===== src/rtl/fetch_unit.sv =====
// fetch_unit: PC owner and IF/ID output register with redirect, drain/halt and misalign handling
module fetch_unit #(
    parameter int PC_SIZE = 32,
    parameter int INSTR_SIZE = 32,
    parameter logic [PC_SIZE-1:0] RESET_PC = '0
) (
    input  logic                  clk_i,
    input  logic                  rst_i,
    output logic [PC_SIZE-1:0]    fetch_pc_o,
    input  logic [INSTR_SIZE-1:0] instr_i,
    input  logic                  done_i,
    input  logic                  redirect_i,
    input  logic [PC_SIZE-1:0]    redirect_pc_i,
    input  logic                  ready_i,
    output logic                  valid_o,
    output logic [PC_SIZE-1:0]    pc_o,
    output logic [INSTR_SIZE-1:0] instr_o,
    output logic [PC_SIZE-1:0]    pc_plus4_o,
    output logic                  halted_o,
    output logic                  misalign_o
);
    typedef enum logic [1:0] {FETCH, DRAIN, HALT} state_t;
    state_t state, state_n;
    logic [PC_SIZE-1:0] pc, pc_n, pc_inc;
    logic valid_n, mis_n, load, accept, space;
    assign pc_inc = pc + PC_SIZE'(4);
    assign accept = valid_o & ready_i;
    assign space = !valid_o | ready_i;
    assign fetch_pc_o = pc;
    assign halted_o = (state == HALT);
    always_comb begin
        state_n = state;
        pc_n = pc;
        valid_n = valid_o;
        mis_n = misalign_o;
        load = 1'b0;
        if (redirect_i && !misalign_o) begin
            valid_n = 1'b0;
            if (redirect_pc_i[1:0] == 2'b00) begin
                pc_n = redirect_pc_i;
                state_n = FETCH;
            end else begin
                mis_n = 1'b1;
                state_n = HALT;
            end
        end else begin
            case (state)
                FETCH: begin
                    if (!done_i) begin
                        if (space) begin
                            load = 1'b1;
                            valid_n = 1'b1;
                            pc_n = pc_inc;
                        end
                    end else begin
                        if (accept) valid_n = 1'b0;
                        state_n = (!valid_o || accept) ? HALT : DRAIN;
                    end
                end
                DRAIN: begin
                    if (accept) begin
                        valid_n = 1'b0;
                        state_n = HALT;
                    end
                end
                HALT: valid_n = 1'b0;
                default: state_n = HALT;
            endcase
        end
    end
    always_ff @(posedge clk_i) begin
        if (rst_i) begin
            state <= FETCH;
            pc <= RESET_PC;
            valid_o <= 1'b0;
            pc_o <= '0;
            instr_o <= '0;
            pc_plus4_o <= '0;
            misalign_o <= 1'b0;
        end else begin
            state <= state_n;
            pc <= pc_n;
            valid_o <= valid_n;
            misalign_o <= mis_n;
            if (load) begin
                instr_o <= instr_i;
                pc_o <= pc;
                pc_plus4_o <= pc_inc;
            end
        end
    end
endmodule


===== config.mk =====
export PLATFORM = asap7
export DESIGN_NAME = fetch_unit
export DESIGN_NICKNAME = d
export VERILOG_FILES = /design/src/rtl/fetch_unit.sv
export SDC_FILE = /design/constraint.sdc
export NUM_CORES = 1
export LEC_CHECK = 0
export ABC_AREA = 1
export ABC_CLOCK_PERIOD_IN_PS = 550
export BUFFER_PORTS_ARGS = -buffer_cell BUFx2_ASAP7_75t_R
export CORE_MARGIN = 1.2
export CORE_UTILIZATION = 33
export CORNER = BC
export DETAILED_ROUTE_END_ITERATION = 10
export PLACE_DENSITY = 0.63
export SETUP_SLACK_MARGIN = 20.0
export SYNTH_ARGS = -nofsm -noshare
export SYNTH_HDL_FRONTEND = slang
export SYNTH_SLANG_ARGS = --single-unit

===== constraint.sdc =====
# times in ps, capacitances in fF
create_clock -name clk_i -period 550 [get_ports clk_i]
set_input_delay 110 -clock clk_i [delete_from_list [all_inputs] [get_ports clk_i]]
set_output_delay 110 -clock clk_i [all_outputs]
set_load 5 [all_outputs]

==> results of run 1 <==
-- layout by cell type (no fill, tap or decap) --
cell type             instances
BUFx4_ASAP7_75t_R             1
OAI21x1_ASAP7_75t_R          10
AO31x2_ASAP7_75t_R            4
NAND2x1_ASAP7_75t_R          73
AND2x4_ASAP7_75t_R            2
INVx1_ASAP7_75t_R           147
AO22x1_ASAP7_75t_R            1
INVx2_ASAP7_75t_R             4
NOR2x2_ASAP7_75t_R            4
BUFx6f_ASAP7_75t_R            2
BUFx2_ASAP7_75t_R           204
NOR3x1_ASAP7_75t_R            5
OR3x1_ASAP7_75t_R             1
BUFx3_ASAP7_75t_R             4
AND2x2_ASAP7_75t_R            4
DFFHQNx1_ASAP7_75t_R        130
AND3x1_ASAP7_75t_R            6
BUFx12_ASAP7_75t_R            4
BUFx10_ASAP7_75t_R           16
BUFx24_ASAP7_75t_R            1
XNOR2x2_ASAP7_75t_R           1
OA21x2_ASAP7_75t_R          153
NAND2x2_ASAP7_75t_R           3
BUFx4f_ASAP7_75t_R            4
XOR2x2_ASAP7_75t_R           15
AOI21x1_ASAP7_75t_R          81
NAND3x1_ASAP7_75t_R           9
OA211x2_ASAP7_75t_R           2
AO21x1_ASAP7_75t_R           52
NOR2x1_ASAP7_75t_R           52
-- report_power, final --
group / total [mW] / switching [mW] / internal [mW]
registers: 0.432 / 0.0252 / 0.407
logic: 0.283 / 0.167 / 0.116
clock network: 0.417 / 0.143 / 0.273
total: 1.13 / 0.335 / 0.796
-- flip-flops by register name, summed over array words and instances (netlist names) --
| register | count |
|---|---|
| fetch_pc_o | 32 |
| instr_o | 32 |
| pc_o | 32 |
| pc_plus4_o | 30 |
| state | 2 |
| misalign_o | 1 |
| valid_o | 1 |
-- per-layer routing --
layer / up-vias / share of wire (%)
M1: 2915 / -
M2: 3827 / 41
M3: 403 / 44
M4: 152 / 7.7
M5: 0 / 6.8
M6: 0 / 0
M7: - / 0
-- cell type report --
class	instances	area (µm²)	area share (%)
multi-input combinational	478	50.1	42.1
sequential	130	37.9	31.8
timing repair buffer	205	15.1	12.7
inverter	151	6.66	5.60
clock buffer	31	5.57	4.68
tap	126	3.67	3.09
-- stage by stage --
step / setup WS [ps] / power (mW)
final: 243 / 1.13
after global routing: 243 / 1.16
after CTS: 264 / 1.14
after detailed placement: 197 / 0.727
after global placement: 202 / 0.726
after floorplan: 306 / 0.662
-- worst paths after layout --
check,start,endpoint,slack [ps],depth (start not counted)
worst max register to register,misalign_o$_SDFFE_PP0P_,pc_plus4_o[30]$_SDFFE_PP0P_,259,7
worst max-delay path,redirect_i,pc_plus4_o[30]$_SDFFE_PP0P_,243,8
worst min register to register,pc_plus4_o[4]$_SDFFE_PP0P_,pc_plus4_o[4]$_SDFFE_PP0P_,37,1
worst min-delay path,pc_plus4_o[4]$_SDFFE_PP0P_,pc_plus4_o[4]$_SDFFE_PP0P_,37,1
-- cells by family (layout without fill, tap and decap cells) --
group,count (synthesis),in the layout
AO/OA/AOI/OAI,303,303
XOR/XNOR,16,16
buffers and inverters,204,387
flip-flops,130,130
AND/OR/NAND/NOR,159,159
-- worst max-delay path, delay by kind of cell --
family	cells	cell delay, ps
AOI/OAI and AO/OA	2	48
buffers and inverters	3	49
and+or+nand+nor	3	97
==> impl_results.html, run 1 <==
<table>
<tr><th>Metric</th><th>Value</th></tr>
<tr><th colspan="2">Outcome</th></tr>
<tr><td>Outcome</td><td>completed</td></tr>
<tr><th colspan="2">Routing</th></tr>
<tr><td>Number of DRC markers after the initial detailed-route iteration</td><td>128</td></tr>
<tr><td>M2 wire length</td><td>1.01 mm</td></tr>
<tr><td>Number of remaining DRC errors</td><td>0</td></tr>
<tr><td>Routed Wire Length</td><td>2.43 mm</td></tr>
<tr><td>M3 wire length</td><td>1.07 mm</td></tr>
<tr><td>Post-DRT Antenna Nets</td><td>0</td></tr>
<tr><td>M4 Routed Length</td><td>188 µm</td></tr>
<tr><td>Detailed-route wire length per cell</td><td>2.17 µm</td></tr>
<tr><td>Count of TritonRoute iterations in the first routing pass</td><td>3</td></tr>
<tr><td>Ratio of routed vias to standard cells</td><td>6.51</td></tr>
<tr><td>DR vias</td><td>7297</td></tr>
<tr><th colspan="2">Critical path</th></tr>
<tr><td>Start-to-end type of the worst setup path</td><td>in2reg</td></tr>
<tr><td>Required time at the worst-slack endpoint</td><td>595 ps</td></tr>
<tr><td>CP Launch Type</td><td>primary input</td></tr>
<tr><td>Stage delay of the slowest cell on the critical path</td><td>69 ps</td></tr>
<tr><td>Max Fanout on Critical Path</td><td>94</td></tr>
<tr><td>Capturing element type of the critical path</td><td>flop</td></tr>
<tr><td>Worst path arrival time</td><td>352 ps</td></tr>
<tr><td>Slowest CP cell</td><td>NAND2x1_ASAP7_75t_R</td></tr>
<tr><td>Crit-path cells</td><td>BUFx2 &gt; NAND2x1 &gt; NAND2x2 &gt; NOR2x2 &gt; INVx2 &gt; BUFx6f &gt; AO21x1 &gt; AOI21x1</td></tr>
<tr><th colspan="2">Synthesis</th></tr>
<tr><td>Simple logic cell fraction of the synthesized area</td><td>15.6%</td></tr>
<tr><td>Net count of the mapped netlist</td><td>881</td></tr>
<tr><td>Most common cell in the netlist</td><td>OA21x2_ASAP7_75t_R</td></tr>
<tr><td>Fraction of the yosys area taken by sequential cells</td><td>38.3%</td></tr>
<tr><td>Top-area cell type share of the netlist area</td><td>38.3%</td></tr>
<tr><td>Post-synthesis share of cell area spent on xor and xnor gates</td><td>2.59%</td></tr>
<tr><td>Adder and majority gate portion of the synthesized area</td><td>0%</td></tr>
<tr><td>Share of synthesized registers carrying an async set or reset</td><td>0%</td></tr>
<tr><td>Post-synthesis instance area</td><td>99.0 µm²</td></tr>
<tr><td>Compound-gate portion of the synthesized area</td><td>32.4%</td></tr>
<tr><td>Mean instance size in the synthesized netlist</td><td>0.122 µm²</td></tr>
<tr><td>Combinational family with the most area after synthesis</td><td>compound AO/OA/AOI/OAI gates</td></tr>
<tr><td>Synthesized flop and latch total</td><td>130</td></tr>
<tr><td>Yosys synthesis warning count</td><td>1</td></tr>
<tr><td>Commonest register cell after synthesis</td><td>DFFHQNx1_ASAP7_75t_R</td></tr>
<tr><td>Synth area leader</td><td>DFFHQNx1_ASAP7_75t_R</td></tr>
<tr><td>Post-synthesis cell count</td><td>812</td></tr>
<tr><td>Cells taking the most area after synthesis</td><td>DFFHQNx1_ASAP7_75t_R 38%, OA21x2_ASAP7_75t_R 16%, AOI21x1_ASAP7_75t_R 9.5%</td></tr>
<tr><td>Count of cell types in the netlist</td><td>27</td></tr>
<tr><td>Post-synth top cells</td><td>153 x OA21x2_ASAP7_75t_R, 148 x INVx1_ASAP7_75t_R, 130 x DFFHQNx1_ASAP7_75t_R, 81 x AOI21x1_ASAP7_75t_R, 73 x NAND2x1_ASAP7_75t_R</td></tr>
<tr><th colspan="2">STA</th></tr>
<tr><td>Final Hold Fails</td><td>0</td></tr>
<tr><td>Final hold slack</td><td>36.6 ps</td></tr>
<tr><td>Unrepaired setup endpoints after global routing</td><td>no</td></tr>
<tr><td>Final slew viol count</td><td>0</td></tr>
<tr><td>Slew Limit Headroom</td><td>45.0%</td></tr>
<tr><td>Ratio of final minimum period to clock period</td><td>55.8%</td></tr>
<tr><td>Maximum clock skew at final layout</td><td>3.69 ps</td></tr>
<tr><td>Pin slew with the least headroom to its limit</td><td>176 ps</td></tr>
<tr><td>Setup total negative slack</td><td>0 ps</td></tr>
<tr><td>Setup violation total in the final timing report</td><td>0</td></tr>
<tr><td>Max frequency</td><td>3260 MHz</td></tr>
<tr><td>Post-layout minimum cycle time</td><td>307 ps</td></tr>
<tr><th colspan="2">Floorplanning</th></tr>
<tr><td>Number of standard-cell rows in the floorplan</td><td>63</td></tr>
<tr><td>DIE WIDTH</td><td>19.7 µm</td></tr>
<tr><td>Full die area</td><td>389 µm²</td></tr>
<tr><td>Die H</td><td>19.7 µm</td></tr>
<tr><td>Initial Utilization</td><td>33.8%</td></tr>
<tr><td>Core Region</td><td>293 µm²</td></tr>
<tr><td>Top-Level Pins</td><td>200</td></tr>
<tr><th colspan="2">Placed design</th></tr>
<tr><td>Cell total after placement</td><td>1090</td></tr>
<tr><td>Number of port buffers</td><td>199</td></tr>
<tr><td>Area after detailed placement</td><td>113 µm²</td></tr>
<tr><td>Final weighted congestion of routability-driven global placement</td><td>0.551</td></tr>
<tr><td>HPWL Detailed</td><td>1.79 mm</td></tr>
<tr><th colspan="2">CTS</th></tr>
<tr><td>Number of buffers on the longest clock path</td><td>2</td></tr>
<tr><td>Clock slew seen by the registers of the worst setup and hold paths</td><td>10 ps</td></tr>
<tr><td>Total CTS buffers</td><td>17</td></tr>
<tr><td>Post-CTS Setup Repair Bufs</td><td>0</td></tr>
<tr><td>CTS root buffer</td><td>BUFx4_ASAP7_75t_R</td></tr>
<tr><td>Total of cells resized after clock tree synthesis</td><td>0</td></tr>
<tr><td>Clock tree from TritonCTS</td><td>done</td></tr>
<tr><td>Num Clock Sinks</td><td>130</td></tr>
<tr><td>Clk Latency, worst-skew pair</td><td>63 ps</td></tr>
<tr><td>H-Tree Level Count</td><td>4</td></tr>
<tr><td>Post-CTS Hold Fix Bufs</td><td>0</td></tr>
<tr><th colspan="2">Finish</th></tr>
<tr><td>Final core area utilization</td><td>40.6%</td></tr>
<tr><td>Final #Nets</td><td>1052</td></tr>
<tr><td>Filler cell count</td><td>1523</td></tr>
<tr><td>Post-layout instance count excluding filler cells</td><td>1121</td></tr>
<tr><td>Layout cell share with drive strength beyond 1</td><td>43.0%</td></tr>
<tr><td>Antenna diodes</td><td>0</td></tr>
<tr><td>Cell area after layout</td><td>119 µm²</td></tr>
<tr><td>Area grow syn2layout</td><td>20.2%</td></tr>
<tr><th colspan="2">Global route</th></tr>
<tr><td>Vias in the first global route</td><td>6715</td></tr>
<tr><td>M2 demand-to-capacity share in global routing</td><td>17.2%</td></tr>
<tr><td>GRT Util Overall</td><td>7.57%</td></tr>
<tr><td>Layer with the highest usage after global routing</td><td>M2</td></tr>
<tr><td>Grt total ovfl</td><td>0</td></tr>
<tr><td>Wire length of the first global-routing pass</td><td>3.66 mm</td></tr>
<tr><td>Global routing M3 resource utilization</td><td>14.0%</td></tr>
<tr><td>Maximum number of pins on one net before global-route repair</td><td>95</td></tr>
<tr><td>M4 demand-to-capacity share in global routing</td><td>2.56%</td></tr>
<tr><th colspan="2">Flow run</th></tr>
<tr><td>Max-Cap Viols</td><td>0</td></tr>
<tr><th colspan="2">Power and ir drop</th></tr>
<tr><td>Max VDD drop</td><td>3040 µV</td></tr>
<tr><td>Power Density</td><td>9500 nW/µm²</td></tr>
<tr><td>Static Leak</td><td>71.0 nW</td></tr>
<tr><th colspan="2">Worst hold path</th></tr>
<tr><td>Path class of the lowest-slack min-delay path</td><td>reg2reg</td></tr>
</table>
No activity file was read; power rests on OpenSTA's default activity.
==> run 2: changes to the inputs <==
- ABC_CLOCK_PERIOD_IN_PS: 550 -> 310
- clock period: 550 -> 310 ps (I/O delays scaled with it)
==> impl_results.html, run 2 (synthesis results as in run 1) <==
<table>
<tr><th>Metric</th><th>Value</th></tr>
<tr><th colspan="2">STA</th></tr>
<tr><td>Unrepaired setup endpoints after global routing</td><td>no</td></tr>
<tr><td>Setup violation total in the final timing report</td><td>0 (unchanged)</td></tr>
<tr><td>Post-layout minimum cycle time</td><td>287 ps</td></tr>
<tr><td>Maximum clock skew at final layout</td><td>4.52 ps (+0.836 ps)</td></tr>
<tr><td>Final slew viol count</td><td>0 (unchanged)</td></tr>
<tr><td>Slew Limit Headroom</td><td>5.29% (-40 points)</td></tr>
<tr><td>Max frequency</td><td>3480 MHz</td></tr>
<tr><td>Final Hold Fails</td><td>0 (unchanged)</td></tr>
<tr><td>Final worst-path setup slack</td><td>22.5 ps (-220 ps)</td></tr>
<tr><td>Pin slew with the least headroom to its limit</td><td>303 ps (+127 ps)</td></tr>
<tr><td>Ratio of final minimum period to clock period</td><td>92.7%</td></tr>
<tr><td>Setup total negative slack</td><td>0 ps (unchanged)</td></tr>
<tr><th colspan="2">Critical path</th></tr>
<tr><td>Launching point of the worst reg2reg path</td><td>state[1]$_SDFFE_PP0P_</td></tr>
<tr><td>Internal reg-to-reg setup slack</td><td>23 ps (-237 ps)</td></tr>
<tr><td>Capturing element type of the critical path</td><td>flop</td></tr>
<tr><td>Slowest CP cell</td><td>DFFHQNx1_ASAP7_75t_R</td></tr>
<tr><td>CP Launch Type</td><td>flop</td></tr>
<tr><td>Start-to-end type of the worst setup path</td><td>reg2reg</td></tr>
<tr><td>Worst Reg-to-Reg Cells</td><td>6 (-1)</td></tr>
<tr><td>Stage delay of the slowest cell on the critical path</td><td>57 ps (-12 ps)</td></tr>
<tr><td>Crit-path cells</td><td>AND2x4 &gt; NAND2x2 &gt; NOR2x2 &gt; BUFx6f &gt; OA21x2 &gt; OA21x2</td></tr>
<tr><td>Worst path arrival time</td><td>341 ps (-11 ps)</td></tr>
<tr><td>Required time at the worst-slack endpoint</td><td>363 ps (-232 ps)</td></tr>
<tr><td>Most used cell, CP</td><td>OA21x2_ASAP7_75t_R</td></tr>
<tr><td>Max Fanout on Critical Path</td><td>93 (-1.1%)</td></tr>
<tr><td>Reg2reg end</td><td>pc_plus4_o[7]$_SDFFE_PP0P_</td></tr>
<tr><th colspan="2">Global route</th></tr>
<tr><td>Maximum number of pins on one net before global-route repair</td><td>95 (unchanged)</td></tr>
<tr><td>Grt total ovfl</td><td>0 (unchanged)</td></tr>
<tr><td>Wire length of the first global-routing pass</td><td>3.70 mm (+0.96%)</td></tr>
<tr><td>GRT Util Overall</td><td>7.63% (+0.062 points)</td></tr>
<tr><td>Vias in the first global route</td><td>6759 (+0.66%)</td></tr>
<tr><th colspan="2">CTS</th></tr>
<tr><td>H-Tree Level Count</td><td>4 (unchanged)</td></tr>
<tr><td>Post-CTS Setup Repair Bufs</td><td>0 (unchanged)</td></tr>
<tr><td>Clock slew seen by the registers of the worst setup and hold paths</td><td>13 ps (+3 ps)</td></tr>
<tr><td>Clock tree from TritonCTS</td><td>done</td></tr>
<tr><td>CTS root buffer</td><td>BUFx4_ASAP7_75t_R</td></tr>
<tr><td>Number of buffers on the longest clock path</td><td>2 (unchanged)</td></tr>
<tr><td>Total of cells resized after clock tree synthesis</td><td>0 (unchanged)</td></tr>
<tr><td>Total CTS buffers</td><td>17 (unchanged)</td></tr>
<tr><td>Num Clock Sinks</td><td>130 (unchanged)</td></tr>
<tr><td>Clk Latency, worst-skew pair</td><td>63 ps (about the same)</td></tr>
<tr><td>Post-CTS Hold Fix Bufs</td><td>0 (unchanged)</td></tr>
<tr><th colspan="2">Finish</th></tr>
<tr><td>Filler cell count</td><td>1550 (+1.8%)</td></tr>
<tr><td>Layout cell share with drive strength beyond 1</td><td>43.4% (+0.40 points)</td></tr>
<tr><td>Cell area after layout</td><td>120 µm² (+0.70%)</td></tr>
<tr><td>Area grow syn2layout</td><td>21.1%</td></tr>
<tr><td>Most common cell after layout, fill and taps aside</td><td>BUFx2_ASAP7_75t_R</td></tr>
<tr><td>Top library cells by usage in the layout, fill and taps aside</td><td>201 x BUFx2_ASAP7_75t_R, 153 x OA21x2_ASAP7_75t_R, 147 x INVx1_ASAP7_75t_R, 130 x DFFHQNx1_ASAP7_75t_R, 81 x AOI21x1_ASAP7_75t_R</td></tr>
<tr><td>Antenna diodes</td><td>0 (unchanged)</td></tr>
<tr><td>Final #Nets</td><td>1058 (+0.57%)</td></tr>
<tr><td>Final core area utilization</td><td>40.9% (+0.28 points)</td></tr>
<tr><td>Post-layout instance count excluding filler cells</td><td>1128 (+0.62%)</td></tr>
<tr><th colspan="2">Routing</th></tr>
<tr><td>M4 Routed Length</td><td>167 µm (-11%)</td></tr>
<tr><td>M2 wire length</td><td>1.02 mm (+1.5%)</td></tr>
<tr><td>Post-DRT Antenna Nets</td><td>0 (unchanged)</td></tr>
<tr><td>Detailed-route wire length per cell</td><td>2.18 µm (+0.28%)</td></tr>
<tr><td>Routed Wire Length</td><td>2.46 mm (+0.90%)</td></tr>
<tr><td>Count of TritonRoute iterations in the first routing pass</td><td>3 (unchanged)</td></tr>
<tr><td>Number of remaining DRC errors</td><td>0 (unchanged)</td></tr>
<tr><td>DR vias</td><td>7380 (+1.1%)</td></tr>
<tr><td>M3 wire length</td><td>1.09 mm (+1.8%)</td></tr>
<tr><td>Number of DRC markers after the initial detailed-route iteration</td><td>102 (-20%)</td></tr>
<tr><td>Ratio of routed vias to standard cells</td><td>6.54 (+0.51%)</td></tr>
<tr><th colspan="2">Floorplanning</th></tr>
<tr><td>DIE WIDTH</td><td>19.7 µm (unchanged)</td></tr>
<tr><td>Initial Utilization</td><td>33.8% (unchanged)</td></tr>
<tr><td>Top-Level Pins</td><td>200 (unchanged)</td></tr>
<tr><td>Full die area</td><td>389 µm² (unchanged)</td></tr>
<tr><td>Die H</td><td>19.7 µm (unchanged)</td></tr>
<tr><td>Number of standard-cell rows in the floorplan</td><td>63 (unchanged)</td></tr>
<tr><td>Core Region</td><td>293 µm² (unchanged)</td></tr>
<tr><th colspan="2">Power and ir drop</th></tr>
<tr><td>Max VDD drop</td><td>5360 µV (+76%)</td></tr>
<tr><td>Power Density</td><td>16900 nW/µm² (+78%)</td></tr>
<tr><td>Static Leak</td><td>71.8 nW (+1.2%)</td></tr>
<tr><th colspan="2">Outcome</th></tr>
<tr><td>Outcome</td><td>completed</td></tr>
<tr><th colspan="2">Placed design</th></tr>
<tr><td>Cell total after placement</td><td>1096 (+0.55%)</td></tr>
<tr><td>Final weighted congestion of routability-driven global placement</td><td>0.550 (-0.20%)</td></tr>
<tr><td>Post-placement worst setup slack</td><td>66.7 ps (-131 ps)</td></tr>
<tr><td>Area after detailed placement</td><td>114 µm² (+0.56%)</td></tr>
<tr><td>HPWL Detailed</td><td>1.82 mm (+1.5%)</td></tr>
<tr><td>Number of port buffers</td><td>199 (unchanged)</td></tr>
<tr><th colspan="2">Worst hold path</th></tr>
<tr><td>Worst hold path endpoint</td><td>instr_o[27]$_SDFFE_PP0P_</td></tr>
<tr><td>Path class of the lowest-slack min-delay path</td><td>in2reg</td></tr>
<tr><td>Hold Path Depth</td><td>2 (+1)</td></tr>
<tr><td>Startpoint of the tightest hold check path</td><td>instr_i[27]</td></tr>
<tr><th colspan="2">Flow run</th></tr>
<tr><td>Max-Cap Viols</td><td>0 (unchanged)</td></tr>
</table>
## run 2: changes by cell type in the layout (fill, tap and decap cells not counted)
cell,before,now
BUFx3_ASAP7_75t_R,4,8
BUFx4f_ASAP7_75t_R,4,5
BUFx12_ASAP7_75t_R,4,2
INVx5_ASAP7_75t_R,0,1
BUFx24_ASAP7_75t_R,1,2
BUFx6f_ASAP7_75t_R,2,4
INVx3_ASAP7_75t_R,0,3
BUFx2_ASAP7_75t_R,204,201
## run 2: power by group
| part | switching [mW] | leakage, nW | internal, mW |
|---|---|---|---|
| combinational | 0.297 | 45.4 | 0.208 |
| clock | 0.271 | 5.33 | 0.487 |
| sequential | 0.0450 | 21.1 | 0.721 |
| total | 0.613 | 71.8 | 1.42 |
## run 2: area by class of cell
type                    instances  area (µm²)  area share (%)
repair buffers                211        15.8            13.2
flip-flops and latches        130        37.9            31.6
multi-input cells             478        50.1            41.8
clock inverters                 4       0.321           0.268
well taps                     126        3.67            3.06
inverters                     151        6.66            5.56
clock buffers                  28        5.44            4.54
## run 2: critical path, delay by kind of cell (launching register included)
kind	cells	cell delay (ps)
compound gates	2	60
flops	1	57
simple gates	3	39
buf+inv	1	24
## run 2: through the flow
stage | hold slack (ps) | power (mW)
finish | 14.3 | 2.03
global placement | 36.0 | 1.29
global route | 10.1 | 2.09
CTS | 10.4 | 2.04
floorplan | 35.1 | 1.17
detailed placement | 36.7 | 1.29
## run 2: worst max-delay path by stage
stage / start / end / slack (ps) / cells past startpoint
3_5_place_dp: redirect_i / fetch_pc_o[14]$_SDFFE_PP0P_ / 67 / 7
2_1_floorplan: redirect_i / pc_o[20]$_SDFFE_PP0P_ / 114 / 7
4_1_cts: fetch_pc_o[27]$_SDFFE_PP0P_ / fetch_pc_o[27] / 78 / 2
3_3_place_gp: redirect_i / fetch_pc_o[15]$_SDFFE_PP0P_ / 69 / 7
6_report: state[1]$_SDFFE_PP0P_ / pc_plus4_o[7]$_SDFFE_PP0P_ / 23 / 6
5_1_grt: state[1]$_SDFFE_PP0P_ / pc_plus4_o[7]$_SDFFE_PP0P_ / 41 / 6
## run 2: metal layers
metal / up-vias / track usage (%) / part of all wire (%)
M7: - / 0 / 0
M6: 0 / 0 / 0
M5: 0 / 3.62 / 7.2
M4: 153 / 2.57 / 6.8
M3: 348 / 14.0 / 44
M2: 3951 / 17.4 / 42
M1: 2928 / - / -
==> run 3: changes to the inputs <==
- PLACE_DENSITY: 0.63 -> not set
- PLACE_DENSITY_LB_ADDON: not set -> 0.1
==> impl_results.html, run 3 (synthesis results as in run 1) <==
<table>
<tr><th>Metric</th><th>Value</th></tr>
<tr><th colspan="2">Outcome</th></tr>
<tr><td>Outcome</td><td>completed</td></tr>
<tr><th colspan="2">Routing</th></tr>
<tr><td>Post-DRT Antenna Nets</td><td>0 (unchanged)</td></tr>
<tr><td>Routed Wire Length</td><td>2.52 mm (+2.6%)</td></tr>
<tr><td>DR vias</td><td>7279 (-1.4%)</td></tr>
<tr><td>Number of DRC markers after the initial detailed-route iteration</td><td>95 (-6.9%)</td></tr>
<tr><td>Detailed-route wire length per cell</td><td>2.24 µm (+2.8%)</td></tr>
<tr><td>Count of TritonRoute iterations in the first routing pass</td><td>3 (unchanged)</td></tr>
<tr><td>Ratio of routed vias to standard cells</td><td>6.46 (-1.2%)</td></tr>
<tr><td>Number of remaining DRC errors</td><td>0 (unchanged)</td></tr>
<tr><th colspan="2">STA</th></tr>
<tr><td>Setup total negative slack</td><td>0 ps (unchanged)</td></tr>
<tr><td>Final hold slack</td><td>10.9 ps (-3.43 ps)</td></tr>
<tr><td>Max frequency</td><td>3770 MHz (+8.3%)</td></tr>
<tr><td>Setup violation total in the final timing report</td><td>0 (unchanged)</td></tr>
<tr><td>Post-layout minimum cycle time</td><td>265 ps (-22.1 ps)</td></tr>
<tr><td>Unrepaired setup endpoints after global routing</td><td>no</td></tr>
<tr><td>Slew Limit Headroom</td><td>25.4% (+20 points)</td></tr>
<tr><td>Final Hold Fails</td><td>0 (unchanged)</td></tr>
<tr><td>Pin slew with the least headroom to its limit</td><td>239 ps (-64.4 ps)</td></tr>
<tr><td>Final slew viol count</td><td>0 (unchanged)</td></tr>
<tr><td>Final worst-path setup slack</td><td>44.7 ps (+22.1 ps)</td></tr>
<tr><td>Maximum clock skew at final layout</td><td>5.12 ps (+0.596 ps)</td></tr>
<tr><td>Ratio of final minimum period to clock period</td><td>85.6% (-7.1 points)</td></tr>
<tr><th colspan="2">Finish</th></tr>
<tr><td>Filler cell count</td><td>1572 (+1.4%)</td></tr>
<tr><td>Antenna diodes</td><td>0 (unchanged)</td></tr>
<tr><td>Most common cell after layout, fill and taps aside</td><td>BUFx2_ASAP7_75t_R</td></tr>
<tr><td>Area grow syn2layout</td><td>22.2%</td></tr>
<tr><td>Final #Nets</td><td>1056 (-0.19%)</td></tr>
<tr><td>Top library cells by usage in the layout, fill and taps aside</td><td>199 x BUFx2_ASAP7_75t_R, 153 x OA21x2_ASAP7_75t_R, 147 x INVx1_ASAP7_75t_R, 130 x DFFHQNx1_ASAP7_75t_R, 81 x AOI21x1_ASAP7_75t_R</td></tr>
<tr><td>Layout cell share with drive strength beyond 1</td><td>43.3% (-0.11 points)</td></tr>
<tr><th colspan="2">Critical path</th></tr>
<tr><td>Max Fanout on Critical Path</td><td>93 (unchanged)</td></tr>
<tr><td>Capturing element type of the critical path</td><td>flop</td></tr>
<tr><td>CP Launch Type</td><td>flop</td></tr>
<tr><td>Launching point of the worst reg2reg path</td><td>state[1]$_SDFFE_PP0P_</td></tr>
<tr><td>Reg2reg end</td><td>pc_o[17]$_SDFFE_PP0P_</td></tr>
<tr><td>Slowest CP cell</td><td>DFFHQNx1_ASAP7_75t_R</td></tr>
<tr><td>Sum of buffers and inverters on the critical path</td><td>1 (unchanged)</td></tr>
<tr><td>Crit-path cells</td><td>AND2x4 &gt; NAND2x2 &gt; NOR2x2 &gt; BUFx6f &gt; OA21x2 &gt; OA21x2</td></tr>
<tr><td>Internal reg-to-reg setup slack</td><td>45 ps (+22 ps)</td></tr>
<tr><td>Family with the most delay on the worst path</td><td>flip-flops</td></tr>
<tr><td>Worst Reg-to-Reg Cells</td><td>6 (unchanged)</td></tr>
<tr><td>Start-to-end type of the worst setup path</td><td>reg2reg</td></tr>
<tr><td>Required time at the worst-slack endpoint</td><td>365 ps (+2 ps)</td></tr>
<tr><td>Most used cell, CP</td><td>OA21x2_ASAP7_75t_R</td></tr>
<tr><td>Worst path arrival time</td><td>320 ps (-21 ps)</td></tr>
<tr><td>Stage delay of the slowest cell on the critical path</td><td>56 ps (about the same)</td></tr>
<tr><th colspan="2">Global route</th></tr>
<tr><td>M2 demand-to-capacity share in global routing</td><td>18.4% (+0.98 points)</td></tr>
<tr><td>Maximum number of pins on one net before global-route repair</td><td>95 (unchanged)</td></tr>
<tr><td>Vias in the first global route</td><td>6792 (+0.49%)</td></tr>
<tr><td>Grt total ovfl</td><td>0 (unchanged)</td></tr>
<tr><td>Layer with the highest usage after global routing</td><td>M2</td></tr>
<tr><td>GRT Util Overall</td><td>7.80% (+0.17 points)</td></tr>
<tr><td>M4 demand-to-capacity share in global routing</td><td>2.40% (-0.17 points)</td></tr>
<tr><td>Wire length of the first global-routing pass</td><td>3.79 mm (+2.4%)</td></tr>
<tr><td>Global routing M3 resource utilization</td><td>14.1% (+0.15 points)</td></tr>
<tr><th colspan="2">Power and ir drop</th></tr>
<tr><td>Post-layout total power</td><td>2.14 mW (+5.3%)</td></tr>
<tr><td>Static Leak</td><td>72.6 nW (+1.1%)</td></tr>
<tr><td>Max VDD drop</td><td>4880 µV (-9.0%)</td></tr>
<tr><td>Power Density</td><td>17700 nW/µm² (+4.4%)</td></tr>
<tr><th colspan="2">Placed design</th></tr>
<tr><td>Post-placement worst setup slack</td><td>56.4 ps (-10.3 ps)</td></tr>
<tr><td>Final weighted congestion of routability-driven global placement</td><td>0.554 (+0.67%)</td></tr>
<tr><td>HPWL Detailed</td><td>1.82 mm (-0.20%)</td></tr>
<tr><td>Number of port buffers</td><td>199 (unchanged)</td></tr>
<tr><th colspan="2">CTS</th></tr>
<tr><td>Post-CTS Hold Fix Bufs</td><td>0 (unchanged)</td></tr>
<tr><td>Post-CTS Setup Repair Bufs</td><td>0 (unchanged)</td></tr>
<tr><td>Num Clock Sinks</td><td>130 (unchanged)</td></tr>
<tr><td>Clk Latency, worst-skew pair</td><td>64 ps (about the same)</td></tr>
<tr><td>Clock tree from TritonCTS</td><td>done</td></tr>
<tr><td>H-Tree Level Count</td><td>4 (unchanged)</td></tr>
<tr><td>Total of cells resized after clock tree synthesis</td><td>0 (unchanged)</td></tr>
<tr><td>Clock slew seen by the registers of the worst setup and hold paths</td><td>16 ps (+2 ps)</td></tr>
<tr><td>Number of buffers on the longest clock path</td><td>2 (unchanged)</td></tr>
<tr><td>Total CTS buffers</td><td>17 (unchanged)</td></tr>
<tr><td>CTS root buffer</td><td>BUFx4_ASAP7_75t_R</td></tr>
<tr><th colspan="2">Floorplanning</th></tr>
<tr><td>Top-Level Pins</td><td>200 (unchanged)</td></tr>
<tr><td>DIE WIDTH</td><td>19.7 µm (unchanged)</td></tr>
<tr><td>Core Region</td><td>293 µm² (unchanged)</td></tr>
<tr><td>Initial Utilization</td><td>33.8% (unchanged)</td></tr>
<tr><td>Full die area</td><td>389 µm² (unchanged)</td></tr>
<tr><td>Number of standard-cell rows in the floorplan</td><td>63 (unchanged)</td></tr>
<tr><td>Die H</td><td>19.7 µm (unchanged)</td></tr>
<tr><th colspan="2">Worst hold path</th></tr>
<tr><td>Path class of the lowest-slack min-delay path</td><td>in2reg</td></tr>
<tr><td>Hold Path Depth</td><td>2 (unchanged)</td></tr>
<tr><td>Worst hold path endpoint</td><td>instr_o[4]$_SDFFE_PP0P_</td></tr>
<tr><td>Startpoint of the tightest hold check path</td><td>instr_i[4]</td></tr>
<tr><th colspan="2">Flow run</th></tr>
<tr><td>Max-Cap Viols</td><td>0 (unchanged)</td></tr>
</table>
-- run 3: metal layers --
layer	routed length [µm]	share of wire [%]
M7	0	0
M2	1110	44
M3	1090	43
M5	177	7.0
M4	144	5.7
M6	0	0
-- run 3: layout make-up --
class                           count  area (µm²)  share of cell area [%]
Tap cell                          126        3.67                    3.04
Clock buffer                       24        5.82                    4.81
Clock inverter                      8        1.21                    1.00
Sequential cell                   130        37.9                    31.3
Multi-Input combinational cell    478        50.1                    41.4
Timing Repair Buffer              209        15.6                    12.9
Inverter                          151        6.66                    5.51
-- run 3: worst max path at each step --
stage	end	depth (start not counted)	startpoint
floorplan	pc_o[20]$_SDFFE_PP0P_	7	redirect_i
finish	pc_o[17]$_SDFFE_PP0P_	6	state[1]$_SDFFE_PP0P_
detailed placement	fetch_pc_o[7]$_SDFFE_PP0P_	9	redirect_i
global placement	pc_o[21]$_SDFFE_PP0P_	7	redirect_i
CTS	fetch_pc_o[27]	2	fetch_pc_o[27]$_SDFFE_PP0P_
global route	pc_plus4_o[11]$_SDFFE_PP0P_	6	state[1]$_SDFFE_PP0P_
-- run 3: worst register-to-register path: cells and delay by family (launching register included) --
family	cells	stage delay (ps)
AO/OA/AOI/OAI	2	129
flip-flops	1	56
AND/OR/NAND/NOR	3	40
buffers and inverters	1	32
-- run 3: where the power goes --
| group | leakage (nW) | switching [mW] | internal (mW) | total, mW |
|---|---|---|---|---|
| Combinational | 45.2 | 0.296 | 0.207 | 0.503 |
| Sequential | 21.1 | 0.0440 | 0.720 | 0.764 |
| Clock | 6.35 | 0.311 | 0.560 | 0.870 |
| Total | 72.6 | 0.651 | 1.49 | 2.14 |
-- run 3: metrics by stage --
step | area, µm² | utilization (%) | cells
after floorplan | 99.0 | - | 812
after global placement | 114 | 38.9 | 1094
after detailed placement | 114 | 38.9 | 1094
after CTS | 121 | 41.3 | 1126
after global routing | 121 | 41.3 | 1126
final | 121 | 41.3 | 1126
